`src/rtl/audio_pkg.sv`:
```
// audio_pkg: shared sample widths, saturation limits and envelope FSM states
package audio_pkg;
   localparam int AUDIO_W = 16;
   localparam logic signed [AUDIO_W-1:0] SAT_MAX = 16'sh7FFF;
   localparam logic signed [AUDIO_W-1:0] SAT_MIN = 16'sh8000;
   localparam int ENV_W = 9;
   localparam logic [ENV_W-1:0] ENV_FULL = 9'd256;
   typedef enum logic [1:0] {IDLE, ATTACK, DECAY} state_t;
endpackage

```
`src/rtl/sfx_envelope.sv`:
```
// sfx_envelope: attack/decay envelope FSM plus square-wave phase for the hit burst
module sfx_envelope
   import audio_pkg::*;
#(
   parameter int TONE_HALF   = 24,
   parameter int ATTACK_STEP = 16,
   parameter int DECAY_STEP  = 1,
   parameter int DECAY_TICKS = 16
) (
   input  logic             clk,
   input  logic             rst,
   input  logic             tick,
   input  logic             fire,
   input  logic             en_sfx,
   output logic [ENV_W-1:0] env,
   output logic             phase,
   output logic             busy
);
   localparam int TW = $clog2(TONE_HALF + 1);
   localparam int DW = $clog2(DECAY_TICKS + 1);
   state_t state, state_n;
   logic [ENV_W-1:0] env_n, env_dn;
   logic [ENV_W:0] env_up;
   logic [TW-1:0] tcnt, tcnt_n;
   logic [DW-1:0] dcnt, dcnt_n;
   logic phase_n, tone_wrap, decay_due;
   assign tone_wrap = tcnt == TW'(TONE_HALF - 1);
   assign decay_due = dcnt == DW'(DECAY_TICKS - 1);
   assign env_up    = {1'b0, env} + (ENV_W+1)'(ATTACK_STEP);
   assign env_dn    = env > ENV_W'(DECAY_STEP) ? env - ENV_W'(DECAY_STEP) : '0;
   always_ff @(posedge clk or negedge rst)
      if (!rst) begin
         state <= IDLE;
         env   <= '0;
         tcnt  <= '0;
         dcnt  <= '0;
         phase <= 1'b0;
         busy  <= 1'b0;
      end else begin
         state <= state_n;
         env   <= env_n;
         tcnt  <= tcnt_n;
         dcnt  <= dcnt_n;
         phase <= phase_n;
         busy  <= state_n != IDLE;
      end
   // the tone keeps running through a retrigger so the waveform stays continuous
   always_comb begin
      state_n = state;
      env_n   = env;
      tcnt_n  = tcnt;
      dcnt_n  = dcnt;
      phase_n = phase;
      if (tick && state != IDLE) begin
         tcnt_n  = tone_wrap ? '0 : tcnt + 1'b1;
         phase_n = phase ^ tone_wrap;
      end
      if (!en_sfx) begin
         state_n = IDLE;
         env_n   = '0;
         tcnt_n  = '0;
         dcnt_n  = '0;
         phase_n = 1'b0;
      end else if (fire) begin
         state_n = ATTACK;
         dcnt_n  = '0;
      end else if (tick && state == ATTACK) begin
         env_n   = env_up >= {1'b0, ENV_FULL} ? ENV_FULL : env_up[ENV_W-1:0];
         state_n = env_n == ENV_FULL ? DECAY : ATTACK;
      end else if (tick && state == DECAY) begin
         dcnt_n = decay_due ? '0 : dcnt + 1'b1;
         env_n  = decay_due ? env_dn : env;
         if (decay_due && env_dn == '0) begin
            state_n = IDLE;
            tcnt_n  = '0;
            phase_n = 1'b0;
         end
      end
   end
endmodule

```
`src/rtl/hit_sfx_mixer.sv`:
```
// hit_sfx_mixer: mixes a hit-triggered enveloped square-wave burst into the music
// stream at the sample rate, saturating to 16 bits
module hit_sfx_mixer
   import audio_pkg::*;
#(
   parameter int SAMPLE_DIV  = 2048,
   parameter int TONE_HALF   = 24,
   parameter int SFX_PEAK    = 8192,
   parameter int ATTACK_STEP = 16,
   parameter int DECAY_STEP  = 1,
   parameter int DECAY_TICKS = 16
) (
   input  logic                      clk,
   input  logic                      rst,
   input  logic                      hit,
   input  logic                      en_sfx,
   input  logic signed [AUDIO_W-1:0] music_in,
   output logic signed [AUDIO_W-1:0] mix_out,
   output logic                      sample_tick,
   output logic                      sfx_busy
);
   localparam int CW = $clog2(SAMPLE_DIV);
   logic [CW-1:0] cnt;
   logic tick, hit_d, fire, phase;
   logic [ENV_W-1:0] env;
   logic signed [25:0] amp, prod;
   logic signed [AUDIO_W:0] sfx, sum;
   logic signed [AUDIO_W-1:0] sat;
   assign tick = cnt == CW'(SAMPLE_DIV - 1);
   assign fire = hit & ~hit_d & en_sfx;
   // env is 0..256 so the >>>8 scales the peak by env/256
   assign amp  = phase ? -26'(SFX_PEAK) : 26'(SFX_PEAK);
   assign prod = amp * $signed({{(26-ENV_W){1'b0}}, env});
   assign sfx  = (AUDIO_W+1)'(prod >>> 8);
   assign sum  = (AUDIO_W+1)'(music_in) + sfx;
   assign sat  = sum[AUDIO_W] != sum[AUDIO_W-1] ? (sum[AUDIO_W] ? SAT_MIN : SAT_MAX) : sum[AUDIO_W-1:0];
   sfx_envelope #(
      .TONE_HALF  (TONE_HALF),
      .ATTACK_STEP(ATTACK_STEP),
      .DECAY_STEP (DECAY_STEP),
      .DECAY_TICKS(DECAY_TICKS)
   ) u_env (
      .clk   (clk),
      .rst   (rst),
      .tick  (tick),
      .fire  (fire),
      .en_sfx(en_sfx),
      .env   (env),
      .phase (phase),
      .busy  (sfx_busy)
   );
   always_ff @(posedge clk or negedge rst)
      if (!rst) begin
         cnt         <= '0;
         hit_d       <= 1'b0;
         sample_tick <= 1'b0;
         mix_out     <= '0;
      end else begin
         cnt         <= tick ? '0 : cnt + 1'b1;
         hit_d       <= hit;
         sample_tick <= tick;
         if (tick) mix_out <= sat;
      end
endmodule

```
`config.mk`:
```
export PLATFORM = ihp-sg13g2
export DESIGN_NAME = hit_sfx_mixer
export DESIGN_NICKNAME = d
export VERILOG_FILES = /design/src/rtl/audio_pkg.sv /design/src/rtl/sfx_envelope.sv /design/src/rtl/hit_sfx_mixer.sv
export SDC_FILE = /design/constraint.sdc
export NUM_CORES = 1
export LEC_CHECK = 0
export ABC_CLOCK_PERIOD_IN_PS = 7800
export BUFFER_PORTS_ARGS = -buffer_cell sg13g2_buf_2
export CORE_ASPECT_RATIO = 0.75
export CORE_MARGIN = 22
export CORE_UTILIZATION = 25
export DETAILED_ROUTE_END_ITERATION = 7
export PLACE_DENSITY = 0.46
export SYNTH_ARGS = -nofsm -noshare
export SYNTH_HDL_FRONTEND = slang
export SYNTH_SLANG_ARGS = --single-unit
```
`constraint.sdc`:
```
create_clock -name clk -period 7.8 [get_ports clk]
set_clock_uncertainty 0.15 [all_clocks]
set_input_delay 0.78 -clock clk [delete_from_list [all_inputs] [get_ports clk]]
set_output_delay 0.78 -clock clk [all_outputs]
set_load 0.1 [all_outputs]
```
After elaboration in Yosys (flattened, before gate mapping) --
Index checks and enable logic that the tools add are counted.
Operators by class: equality and inequality tests 12, muxes and demuxes 35, $mul 1, reductions and logical operators 9, magnitude comparators 2, add/subtract/negate cells 6, bitwise operators 4
Operator list (number):
- two-way mux 9 bit | 7
- two-way mux 5 bit | 12
- two-way mux 16 bit | 2
- multiplier 26 x 10 -> 25 bit | 1
- two-way mux 26 bit | 1
- adder 16 x 17 -> 17 bit | 1
- two-way mux 2 bit | 6
- adder 11 x 1 -> 11 bit, second input constant | 1
- equality test 11 bit, second input constant | 1
- two-way mux 11 bit | 1
- adder 5 x 1 -> 5 bit, second input constant | 2
- adder 9 x 5 -> 10 bit, second input constant | 1
- greater-or-equal comparator 10 x 9 -> 1 bit, second input constant | 1
- equality test 9 bit, second input constant | 1
- greater-than comparator 9 x 1 -> 1 bit, second input constant | 1
- zero test 9 bit | 1
- != test 3 x 1 -> 1 bit, second input constant | 3
- subtractor 9 x 1 -> 9 bit, second input constant | 1
- two-way mux 1 bit | 6
- equality test 5 x 4 -> 1 bit, second input constant | 1
- equality test 5 bit, second input constant | 1
- logical AND 1 bit | 4
- nonzero test 2 bit | 2
- != test 3 bit, second input constant | 1
- 9 further kinds | 10
Storage, ports and cells: logic and storage cells 79, output and inout bits 18, register bits after elaboration 52, input bits 20

Logic depth before layout (Yosys ltp) --
Gate-level depths: netlist of run 1.
depth after elaboration 10, mapped depth 20, gate-level depth less buffers 13

By module --
Synthesis of run 1 repeated with hierarchy kept, for this count alone.
Unflattened totals: cell total of the unflattened synthesis 593, area total of the unflattened synthesis 7924.4 µm²
Modules (own cells, without submodules):
- hit_sfx_mixer | seq. area each 1420.7 µm², instances 1, area an instance 5531.4 µm², cells each 441
- sfx_envelope | seq. area each 1126.7 µm², instances 1, area an instance 2393.0 µm², cells each 152

Worst setup path before layout of run 1 --
Ideal clock, no wire load.
kind reg2reg, start register u_env.env[5], end register mix_out[13], setup time 0.117 ns, required time 7.533 ns, clock period less this slack 2.682 ns, buffers on the path 5, cell stages (with the launch flop) 19, arrival 2.415 ns, setup slack 5.118 ns, cells stage by stage dfrbpq_1 > buf_16 > xnor2_1 > mux2_2 > a21o_1 > buf_1 > xor2_1 > xnor2_1 > xnor2_1 > xnor2_1 > xnor2_1 > o21ai_1 > a22oi_1 > buf_4 > nand4_1 > buf_4 > buf_8 > o21ai_1 > a21o_1
Between the ends: word-level cells in the longest chain between the ends 4, elaborated cells between the ends (all ways) 5, those cells by class add/sub (1); mul (1); eq/ne (1); mux (2)
Ends and longest elaborated chain:
- start: declaration | RTL line sfx_envelope.sv:15 | output logic [ENV_W-1:0] env,
- start signal: assignment | RTL line sfx_envelope.sv:41 | env <= env_n;
- multiplier 26 x 10 -> 25 bit (*) | RTL line hit_sfx_mixer.sv:33 | assign prod = amp * $signed({{(26-ENV_W){1'b0}}, env});
- adder 16 x 17 -> 17 bit (*) | RTL line hit_sfx_mixer.sv:35 | assign sum = (AUDIO_W+1)'(music_in) + sfx;
- two-way mux 16 bit or != test 1 bit (tied branches) | RTL line hit_sfx_mixer.sv:36 | assign sat = sum[AUDIO_W] != sum[AUDIO_W-1] ? (sum[AUDIO_W] ? SAT_MIN : SAT_MAX) : sum[AUDIO_W-1:0];
- two-way mux 16 bit (*) | RTL line hit_sfx_mixer.sv:36
- end signal: assignment | RTL line hit_sfx_mixer.sv:62 | if (tick) mix_out <= sat;
- end: declaration | RTL line hit_sfx_mixer.sv:18 | output logic signed [AUDIO_W-1:0] mix_out,
Mark *: on every way between the ends. The rest lies on a longest branch, timed or not. A chain may end at the register's enable or synchronous reset.

Final worst setup path of run 1 --
start register u_env.env[2], end register mix_out[12]
Same word-level chain as after synthesis.

==> results by group, run 1 <==
Worst hold path
  • Hold EP: cnt[3]
  • Hold path depth: 1
  • Worst hold start: cnt[3]
  • Min-Delay Path Class: reg -> reg

Logic synthesis
  • Yosys warning total: 1
  • Mapped cell area: 6911 um2
  • Syn Nets: 510
  • Cells after Synth: 490
  • Syn Area/Cell: 14.10 um2
  • Largest area contributor in the netlist: dfrbpq_1
  • Unique masters post-synth: 33
  • FF+latch count, synth: 52
  • Top area cells in the synthesized netlist: dfrbpq_1, xnor2_1, o21ai_1
  • Area share of the leading cell type in the synthesized netlist: 0.3686
  • Sequential area share after synthesis: 0.3686

Global routing
  • GR Util Metal2: 0.08700
  • Total Routing Usage GR: 0.04074
  • Initial antenna violation count: 0
  • Vias in the first global route: 3474
  • Most Crowded Layer GR: Metal2
  • Global Route Metal4 Usage: 0
  • GRT Residual Overflow: 0
  • Largest net degree at the start of global routing: 9
  • First-pass GRT wire length: 21.32 mm
  • Metal3 GRT Util: 0.07662

Finish
  • Commonest non-fill, non-tap cells in the layout: o21ai_1, dfrbpq_1, nand2_1
  • Non-filler cells, final: 531
  • Ratio of cells with drive above 1 in the final layout: 0.09416
  • Fill cell count: 1849
  • Antenna fix cells: 0
  • Commonest non-fill, non-tap cell in the layout: o21ai_1
  • Final core utilization: 0.2729
  • Fin nets: 549
  • Synth-to-Final Area Change: 5.776%

Timing
  • Final min period: 3.370 ns
  • RSZ-0062 raised after global routing: no
  • Max-fanout violation count: 0
  • Fmax: 296.7 MHz
  • Worst setup slack after layout: 4.430 ns
  • Worst slew pin tran: 0.4072 ns
  • Final Hold Viols: 0
  • Pins Over Slew Limit: 0
  • Slew headroom: 0.8376
  • Post-Route Setup TNS: 0 ns
  • Setup-failing EPs final: 0
  • Final Cycle Share: 0.4321

Die
  • Tap Count: 0
  • # IOs: 38
  • Die W: 236.0 um
  • Initial core utilization: 0.2580
  • CORE AREA: 26790 um2
  • Die area: 44360 um2
  • Core Rows: 37
  • Die Ht: 188.0 um

Clocking
  • Worst-path clk slew: 0.03 ns
  • Number of hold buffers added after cts: 0
  • CTS sink cnt: 52
  • Longest Clk Path Bufs: 2
  • PostCTS Resize Cnt: 0
  • Post-CTS Setup Repair Bufs: 0
  • Clock latency on the worst-skew pair: 0.18 ns
  • TritonCTS clock tree: built
  • Root buffer cell: buf_8
  • Total CTS buffers: 9
  • H-tree depth: 3

Run status
  • Status: complete, no violations

Run
  • MaxCap Viol Count: 0

Placed design
  • Inst Count DP: 518
  • Gpl congestion: 0.4892
  • Final HPWL DP: 10.73 mm
  • Place WS: 4.490 ns
  • Buffers on Ports: 37

Drt
  • First-pass DRT Iterations: 4
  • Via/cell ratio: 6.100
  • Routed wl Metal4: 118 um
  • Iteration-0 DRC Markers: 106
  • DRC: 0
  • Routed length on Metal3: 6.816 mm
  • Routed Metal2 length: 6.486 mm
  • Post-DRT Antenna Nets: 0
  • Vias post-DR: 3239
  • Routed wire length: 13.42 mm
  • Routed wire length per instance: 25.27 um

Worst setup path
  • Reg2Reg Setup Slack: 4.43 ns
  • R2R cell count: 16
  • Max FO, Critical Path: 8
  • Setup crit start kind: register
  • WP data required: 7.71 ns
  • CP arrival: 3.28 ns
  • Reg2reg start: u_env.env[2]
  • RR Endpoint: mix_out[12]
  • Element type at the critical path end: register
  • WS Path Type: reg -> reg

Power
  • P per Cell Area: 71.47 nW/um2
  • Pleak: 1240 nW
  • VDD IR-drop max: 1999 uV
==> how the worst max path moves through the flow <==
stage                       from           to  slack, ns  depth (start not counted)
global route        u_env.env[4]   mix_out[9]       4.10                         15
finish              u_env.env[2]  mix_out[12]       4.43                         16
global placement    u_env.env[2]  mix_out[10]       4.62                         16
floorplan           u_env.env[5]  mix_out[13]       5.12                         18
CTS                 u_env.env[2]  mix_out[11]       4.45                         16
detailed placement  u_env.env[4]  mix_out[11]       4.49                         15
==> flip-flops by register name, summed over array words and instances (netlist names) <==
signal       count
u_env.busy       1
u_env.state      2
sample_tick      1
mix_out         16
u_env.tcnt       5
cnt             11
u_env.phase      1
u_env.env        9
u_env.dcnt       5
hit_d            1
==> metrics by stage <==
step / total power [mW] / instance area (um2) / hold WS [ns]
final: 0.5225 / 7310 / 0.1304
after global routing: 0.5397 / 7310 / 0.1506
after CTS: 0.5272 / 7310 / 0.1335
after detailed placement: 0.3715 / 7076 / 0.1296
after global placement: 0.3714 / 7076 / 0.1191
after floorplan: 0.3611 / 6911 / 0.1090
==> power by group <==
| group | internal (mW) | switching (mW) | total, mW |
|---|---|---|---|
| Clock | 0.0865 | 0.0668 | 0.154 |
| Sequential | 0.348 | 0.000437 | 0.349 |
| Combinational | 0.00671 | 0.0126 | 0.0194 |
==> layout make-up <==
cell class | count | area (um2) | share of cell area
inverters | 28 | 152.4 | 0.02085
multi-input cells | 374 | 3845 | 0.5259
clock buffers | 9 | 212.3 | 0.02904
flip-flops and latches | 52 | 2547 | 0.3485
clock inverters | 4 | 21.77 | 0.002978
repair buffers | 64 | 531.6 | 0.07272
==> per-layer routing <==
| metal | vias to the layer above | part of all wire |
|---|---|---|
| Metal4 | 0 | 0.0088 |
| Metal1 | 1748 | - |
| Metal2 | 1464 | 0.48 |
| Metal3 | 27 | 0.51 |
| Metal5 | - | 0 |
==> cell families (layout without fill, tap and decap cells) <==
group	Yosys count	count (layout)	synth area share
DFF	52	52	0.3686
and+or+nand+nor	186	186	0.2350
buffers and inverters	64	105	0.07509
AOI/OAI and AO/OA	121	121	0.1782
xor gates and xnor gates	63	63	0.1323
muxes	4	4	0.01076
==> worst max-delay path, stage by stage (launching register included) <==
cell and delay [ns]:
dfrbpq_1 0.22, buf_1 0.15, or3_1 0.15, buf_1 0.16
nand3_1 0.11, a21o_1 0.20, xor2_1 0.13, xnor2_1 0.21
xnor2_1 0.22, xnor2_1 0.14, xnor2_1 0.18, o21ai_1 0.14
a22oi_1 0.25, nand4_1 0.43, buf_1 0.24, o21ai_1 0.07
a21o_1 0.09
==> cells in the mapped netlist, drive strengths merged <==
master  instances
o21ai          55
dfrbpq         52
nand2          49
nor2           46
xnor2          43
buf            36
a21oi          31
inv            28
a21o           25
xor2           20
nor2b          14
nand3          12
and3           11
nand2b         10
and2            9
nor3            8
or2             8
nand4           7
a22oi           6
and4            5
a221oi          4
mux2            4
nor4            2
or3             2
or4             2
nand3b          1
Note: power is estimated with default switching activity, not from simulation.
==> inputs of run 2 (changes only) <==
--- a/config.mk
+++ b/config.mk
@@ -5,13 +5,13 @@
 export SDC_FILE = /design/constraint.sdc
 export NUM_CORES = 1
 export LEC_CHECK = 0
-export ABC_CLOCK_PERIOD_IN_PS = 7800
+export ABC_CLOCK_PERIOD_IN_PS = 3000
 export BUFFER_PORTS_ARGS = -buffer_cell sg13g2_buf_2
 export CORE_ASPECT_RATIO = 0.75
 export CORE_MARGIN = 22
 export CORE_UTILIZATION = 25
 export DETAILED_ROUTE_END_ITERATION = 7
-export PLACE_DENSITY = 0.46
+export PLACE_DENSITY = 0.47
 export SYNTH_ARGS = -nofsm -noshare
 export SYNTH_HDL_FRONTEND = slang
 export SYNTH_SLANG_ARGS = --single-unit
==> constraint.sdc (replaced) <==
create_clock -name clk -period 3 [get_ports clk]
set_clock_uncertainty 0.15 [all_clocks]
set_input_delay 0.3 -clock clk [delete_from_list [all_inputs] [get_ports clk]]
set_output_delay 0.3 -clock clk [all_outputs]
set_load 0.1 [all_outputs]
==> run 2 against run 1 <==
  * Global-route usage up 0.10 points
  * Non-clock buffer count up 21
  * Worst setup slack got worse by 4.2 ns
  * Combinational power increased to 2.7 times the previous value
  * Register-to-register slack worse by 4.2 ns
  * Power grew to 2.6 times the previous value
  * Maximum frequency is 20% higher
  * Hold slack lost 0.060 ns
  * Clock power grew to 2.6 times the previous value
  * Count of clock-buffer cells in the layout unchanged
==> results by group, run 2 (synthesis gave the netlist of run 1 again) <==
Run status
  • Status: complete, no violations (unchanged)

Drt
  • Via/cell ratio: 6.134 (was 6.100)
  • Routed wire length per instance: 25.38 um (was 25.27 um)
  • Iteration-0 DRC Markers: 164 (was 106)
  • Vias post-DR: 3386 (was 3239)
  • Routed wire length: 14.01 mm (was 13.42 mm)
  • Post-DRT Antenna Nets: 0 (unchanged)
  • First-pass DRT Iterations: 4 (unchanged)
  • DRC: 0 (unchanged)

Worst setup path
  • Element type at the critical path end: register (unchanged)
  • Max FO, Critical Path: 8 (unchanged)
  • Reg2reg start: u_env.env[5] (was u_env.env[2])
  • CP arrival: 2.72 ns (was 3.28 ns)
  • Setup crit start kind: register (unchanged)
  • Reg2Reg Setup Slack: 0.19 ns (was 4.43 ns)
  • WP data required: 2.91 ns (was 7.71 ns)
  • RR Endpoint: mix_out[9] (was mix_out[12])
  • R2R cell count: 16 (unchanged)
  • WS Path Type: reg -> reg (unchanged)
  • Setup crit start: u_env.env[5] (was u_env.env[2])

Finish
  • Fin nets: 570 (was 549)
  • Commonest non-fill, non-tap cell in the layout: o21ai_1 (unchanged)
  • Final Cell Area: 7479 um2 (was 7310 um2)
  • Storage element area: 2547 um2 (unchanged)
  • Antenna fix cells: 0 (unchanged)
  • Largest registers: mix_out (16), cnt (11), u_env.env (9) (unchanged)
  • Synth-to-Final Area Change: 8.217% (was 5.776%)
  • Area of the multi-input gates: 3848 um2 (was 3845 um2)
  • Reg with most FFs: mix_out (unchanged)
  • Fill cell count: 1840 (was 1849)
  • Ratio of cells with drive above 1 in the final layout: 0.09964 (was 0.09416)
  • Max FFs per register: 16 (unchanged)
  • Final core utilization: 0.2792 (was 0.2729)
  • Commonest non-fill, non-tap cells in the layout: o21ai_1, dfrbpq_1, nand2_1 (unchanged)

Clocking
  • Number of hold buffers added after cts: 0 (unchanged)
  • H-tree depth: 3 (unchanged)
  • TritonCTS clock tree: built (unchanged)
  • Total CTS buffers: 9 (unchanged)
  • Longest Clk Path Bufs: 2 (unchanged)
  • CTS sink cnt: 52 (unchanged)
  • Worst-path clk slew: 0.03 ns (about the same)
  • Clock latency on the worst-skew pair: 0.18 ns (about the same)
  • Root buffer cell: buf_8 (unchanged)

Timing
  • Final min period: 2.810 ns (was 3.370 ns)
  • Final Hold Viols: 0 (unchanged)
  • Pins Over Slew Limit: 0 (unchanged)
  • Max-fanout violation count: 0 (unchanged)
  • Worst setup slack after layout: 0.1902 ns (was 4.430 ns)
  • Slew headroom: 0.8695 (was 0.8376)
  • RSZ-0062 raised after global routing: no (unchanged)
  • Fmax: 355.9 MHz (was 296.7 MHz)
  • Post-Route Setup TNS: 0 ns (unchanged)
  • Final Cycle Share: 0.9366 (was 0.4321)
  • Worst slew pin tran: 0.3272 ns (was 0.4072 ns)
  • Setup-failing EPs final: 0 (unchanged)

Placed design
  • Gpl congestion: 0.4836 (was 0.4892)
  • Final HPWL DP: 11.17 mm (was 10.73 mm)
  • Buffers on Ports: 37 (unchanged)
  • Dpl cell area: 7151 um2 (was 7076 um2)
  • Place WS: 0.1011 ns (was 4.490 ns)

Global routing
  • Largest net degree at the start of global routing: 9 (unchanged)
  • Metal3 GRT Util: 0.08043 (was 0.07662)
  • First-pass GRT wire length: 21.75 mm (was 21.32 mm)
  • Vias in the first global route: 3530 (was 3474)
  • GRT Residual Overflow: 0 (unchanged)
  • GR Util Metal2: 0.08671 (was 0.08700)
  • Total Routing Usage GR: 0.04174 (was 0.04074)
  • Global Route Metal4 Usage: 0 (unchanged)
  • Initial antenna violation count: 0 (unchanged)
  • Most Crowded Layer GR: Metal2 (unchanged)

Run
  • MaxCap Viol Count: 0 (unchanged)

Die
  • Die Ht: 188.0 um (unchanged)
  • CORE AREA: 26790 um2 (unchanged)
  • Tap Count: 0 (unchanged)
  • Die area: 44360 um2 (unchanged)
  • # IOs: 38 (unchanged)
  • Initial core utilization: 0.2580 (unchanged)
  • Core Rows: 37 (unchanged)
  • Die W: 236.0 um (unchanged)

Worst hold path
  • Hold EP: hit_d (was cnt[3])
  • Min-Delay Path Class: in -> reg (was reg -> reg)
  • Worst hold start: hit (was cnt[3])
  • Hold path depth: 1 (unchanged)

Power
  • VDD IR-drop max: 2378 uV (was 1999 uV)
  • Tot Pwr: 1.365 mW (was 522.5 uW)
  • P per Cell Area: 182.5 nW/um2 (was 71.47 nW/um2)
  • Pleak: 1232 nW (was 1240 nW)
run 2: cell type report:
cell class	count	area share
Multi-Input combinational cell	374	0.5146
Timing Repair Buffer	85	0.09316
Sequential cell	52	0.3406
Clock inverter	4	0.002911
Clock buffer	9	0.02838
Inverter	28	0.02038
run 2: worst max-delay path, cell delays in order (launching register included):
cell and delay, ns:
dfrbpq_1 0.26, xnor2_1 0.14, mux2_2 0.23, xor2_1 0.14, xnor2_1 0.22, xnor2_1 0.16
buf_1 0.14, xnor2_1 0.08, a221oi_1 0.15, a21oi_1 0.08, xnor2_1 0.16, a22oi_1 0.14
buf_2 0.13, a21oi_2 0.08, a21oi_2 0.13, buf_2 0.16, a21o_1 0.12
run 2: report_power, final:
part	switching [mW]	total, mW	internal [mW]
combinational	0.0335	0.0519	0.0183
clock	0.180	0.406	0.225
sequential	0.00103	0.906	0.905
total	0.215	1.36	1.15
run 2: how the worst max path moves through the flow:
| stage | endpoint | cells after the start |
|---|---|---|
| after floorplan | mix_out[13] | 18 |
| after global placement | mix_out[13] | 15 |
| after global routing | mix_out[9] | 17 |
| after CTS | mix_out[9] | 15 |
| final | mix_out[9] | 16 |
| after detailed placement | mix_out[9] | 15 |
run 2: layer usage:
layer   part of all wire  routed length (um)
Metal3              0.52                7248
Metal4            0.0081                 114
Metal2              0.47                6645
Metal5                 0                   0
run 2: repair_timing:
action / CTS / global route
endpoints found under the setup margin: 0 / 14
resized for setup: 0 / 2
hold endpoints to repair: 0 / 0
setup buffers: 0 / 11
run 2: metrics by stage:
| stage | hold slack, ns | instances |
|---|---|---|
| after floorplan | 0.1090 | 490 |
| final | 0.07042 | 552 |
| after global placement | 0.1198 | 528 |
| after global routing | 0.04733 | 552 |
| after CTS | 0.04806 | 541 |
| after detailed placement | 0.1243 | 528 |
==> inputs of run 3 (changes only) <==
--- a/config.mk
+++ b/config.mk
@@ -6,12 +6,13 @@
 export NUM_CORES = 1
 export LEC_CHECK = 0
 export ABC_CLOCK_PERIOD_IN_PS = 3000
-export BUFFER_PORTS_ARGS = -buffer_cell sg13g2_buf_2
 export CORE_ASPECT_RATIO = 0.75
 export CORE_MARGIN = 22
 export CORE_UTILIZATION = 25
 export DETAILED_ROUTE_END_ITERATION = 7
-export PLACE_DENSITY = 0.47
+export DONT_BUFFER_PORTS = 1
+export GPL_ROUTABILITY_DRIVEN = 0
+export PLACE_DENSITY = 0.46
 export SYNTH_ARGS = -nofsm -noshare
 export SYNTH_HDL_FRONTEND = slang
 export SYNTH_SLANG_ARGS = --single-unit
==> run 3 against run 2 <==
  * Sequential power up 0.8%
  * Maximum frequency up 0.58%
  * Power down 2.0%
  * Design area down 3.3%
  * Core utilization down 0.93 points
  * Non-clock buffer count down 31
  * Critical endpoint is now mix_out[4]
  * Highest routed layer unchanged
==> results by group, run 3 (synthesis gave the netlist of run 1 again) <==
Run status
  • Status: complete, no violations (unchanged)

Global routing
  • Total Routing Usage GR: 0.03994 (was 0.04174)
  • First-pass GRT wire length: 20.62 mm (was 21.75 mm)
  • GRT Residual Overflow: 0 (unchanged)
  • Initial antenna violation count: 0 (unchanged)
  • Vias in the first global route: 3330 (was 3530)
  • Largest net degree at the start of global routing: 53 (was 9)

Timing
  • Max-fanout violation count: 0 (unchanged)
  • Post-Route Setup TNS: 0 ns (unchanged)
  • Pins Over Slew Limit: 0 (unchanged)
  • Setup-failing EPs final: 0 (unchanged)
  • Final Cycle Share: 0.9312 (was 0.9366)
  • Worst slew pin tran: 0.4684 ns (was 0.3272 ns)
  • Fmax: 358.0 MHz (was 355.9 MHz)
  • Slew headroom: 0.8132 (was 0.8695)
  • Final Hold Viols: 0 (unchanged)
  • Final min period: 2.794 ns (was 2.810 ns)

Worst setup path
  • Element type at the critical path end: register (unchanged)
  • Reg2Reg Setup Slack: 0.21 ns (was 0.19 ns)
  • R2R cell count: 17 (was 16)
  • Max FO, Critical Path: 8 (unchanged)
  • WP data required: 2.92 ns (was 2.91 ns)
  • CP Cell Sequence: xnor2_1 -> buf_1 -> o21ai_1 -> nand4_1 -> and3_1 -> xnor2_1 -> xnor2_1 -> buf_1 -> a221oi_1 -> a21oi_1 -> xnor2_1 -> nand3_1 -> buf_1 -> a21oi_2 -> a21oi_2 -> buf_2 -> a21o_1 (was xnor2_1 -> mux2_2 -> xor2_1 -> xnor2_1 -> xnor2_1 -> buf_1 -> xnor2_1 -> a221oi_1 -> a21oi_1 -> xnor2_1 -> a22oi_1 -> buf_2 -> a21oi_2 -> a21oi_2 -> buf_2 -> a21o_1)
  • Setup crit start: u_env.env[5] (unchanged)
  • WS Path Type: reg -> reg (unchanged)
  • RR Endpoint: mix_out[4] (was mix_out[9])
  • Cell mode on critical path: xnor2_1 (unchanged)
  • CP Buf/Inv Count: 4 (was 3)
  • Max incr delay on CP: 0.23 ns (was 0.26 ns)
  • Reg2reg start: u_env.env[5] (unchanged)
  • Setup crit start kind: register (unchanged)
  • CP top delay family: compound AO/OA/AOI/OAI gates (was XOR/XNOR gates)
  • CP arrival: 2.71 ns (was 2.72 ns)
  • Slowest cell on crit path: dfrbpq_2 (was dfrbpq_1)

Die
  • Tap Count: 0 (unchanged)
  • Die Ht: 188.0 um (unchanged)
  • Initial core utilization: 0.2580 (unchanged)
  • Die area: 44360 um2 (unchanged)
  • # IOs: 38 (unchanged)
  • Die W: 236.0 um (unchanged)
  • Core Rows: 37 (unchanged)
  • CORE AREA: 26790 um2 (unchanged)

Finish
  • Synth-to-Final Area Change: 4.594% (was 8.217%)
  • Fill cell count: 1855 (was 1840)
  • Antenna fix cells: 0 (unchanged)
  • Final Cell Area: 7229 um2 (was 7479 um2)
  • Fin nets: 539 (was 570)
  • Max FFs per register: 16 (unchanged)
  • Ratio of cells with drive above 1 in the final layout: 0.05566 (was 0.09964)
  • Storage element area: 2551 um2 (was 2547 um2)
  • Largest registers: mix_out (16), cnt (11), u_env.env (9) (unchanged)
  • Area of the multi-input gates: 3865 um2 (was 3848 um2)
  • Commonest non-fill, non-tap cell in the layout: o21ai_1 (unchanged)
  • Non-filler cells, final: 521 (was 552)
  • Reg with most FFs: mix_out (unchanged)
  • Commonest non-fill, non-tap cells in the layout: o21ai_1, dfrbpq_1, nand2_1 (unchanged)

Drt
  • DRC: 0 (unchanged)
  • Routed wl Metal4: 23 um (was 114 um)
  • Vias post-DR: 3222 (was 3386)
  • Routed wire length per instance: 25.97 um (was 25.38 um)
  • First-pass DRT Iterations: 4 (unchanged)
  • Via/cell ratio: 6.184 (was 6.134)
  • Post-DRT Antenna Nets: 0 (unchanged)
  • Routed length on Metal3: 6.819 mm (was 7.248 mm)
  • Iteration-0 DRC Markers: 123 (was 164)
  • Routed wire length: 13.53 mm (was 14.01 mm)
  • Routed Metal2 length: 6.688 mm (was 6.645 mm)

Worst hold path
  • Worst hold start: en_sfx (was hit)
  • Min-Delay Path Class: in -> reg (unchanged)
  • Hold EP: u_env.env[1] (was hit_d)
  • Hold path depth: 1 (unchanged)

Power
  • VDD IR-drop max: 5189 uV (was 2378 uV)
  • Pleak: 1246 nW (was 1232 nW)
  • P per Cell Area: 184.9 nW/um2 (was 182.5 nW/um2)

Clocking
  • Clock latency on the worst-skew pair: 0.18 ns (about the same)
  • Total CTS buffers: 9 (unchanged)
  • Worst-path clk slew: 0.03 ns (about the same)
  • Longest Clk Path Bufs: 2 (unchanged)
  • CTS sink cnt: 52 (unchanged)
  • H-tree depth: 3 (unchanged)
  • Root buffer cell: buf_8 (unchanged)
  • TritonCTS clock tree: built (unchanged)

Placed design
  • Dpl cell area: 6766 um2 (was 7151 um2)
  • Final HPWL DP: 10.51 mm (was 11.17 mm)
  • Buffers on Ports: 0 (was 37)
  • Inst Count DP: 483 (was 528)

Run
  • MaxCap Viol Count: 0 (unchanged)
[run 3: area by class of cell]
class                   instances  share of cell area
multi-input cells             374              0.5346
flip-flops and latches         52              0.3529
repair buffers                 54             0.05899
clock buffers                   9             0.02937
inverters                      28             0.02108
clock inverters                 4            0.003012
[run 3: what timing repair did]
item / 4_1_cts / 5_1_grt
hold endpoints to repair: 1 / 0
endpoints found under the setup margin: 0 / 15
hold buffers: 1 / 0
setup buffers: 0 / 24
gates resized for setup: 0 / 11
[run 3: per-stage QoR]
stage | hold slack, ns | setup WS, ns | utilization | total power, mW
6_report | 0.05252 | 0.2063 | 0.2699 | 1.337
5_1_grt | 0.02631 | -0.05493 | 0.2699 | 1.372
4_1_cts | 0.04244 | 0.02488 | 0.2619 | 1.348
3_5_place_dp | 0.1229 | 0.04872 | 0.2526 | 0.9410
3_3_place_gp | 0.1186 | 0.1542 | 0.2526 | 0.9411
2_1_floorplan | 0.1090 | 0.3181 | - | 0.9388
[run 3: worst max-delay path by stage]
stage / endpoint / slack [ns] / cells past startpoint
floorplan: mix_out[13] / 0.32 / 18
global placement: mix_out[7] / 0.15 / 15
detailed placement: mix_out[12] / 0.05 / 15
CTS: mix_out[12] / 0.02 / 15
global route: mix_out[13] / -0.05 / 17
finish: mix_out[4] / 0.21 / 17
[run 3: routing by layer]
metal   vias to the layer above  GRT usage  part of all wire
Metal5                        -          0                 0
Metal4                        0          0            0.0017
Metal3                       12    0.07585              0.50
Metal2                     1477    0.08437              0.49
Metal1                     1733          -                 -
[run 3: power by group]
group          total [mW]  internal (mW)  switching, mW
Clock               0.403          0.225          0.177
Sequential          0.913          0.906        0.00729
Combinational      0.0206        0.00970         0.0108
Total                1.34           1.14          0.195
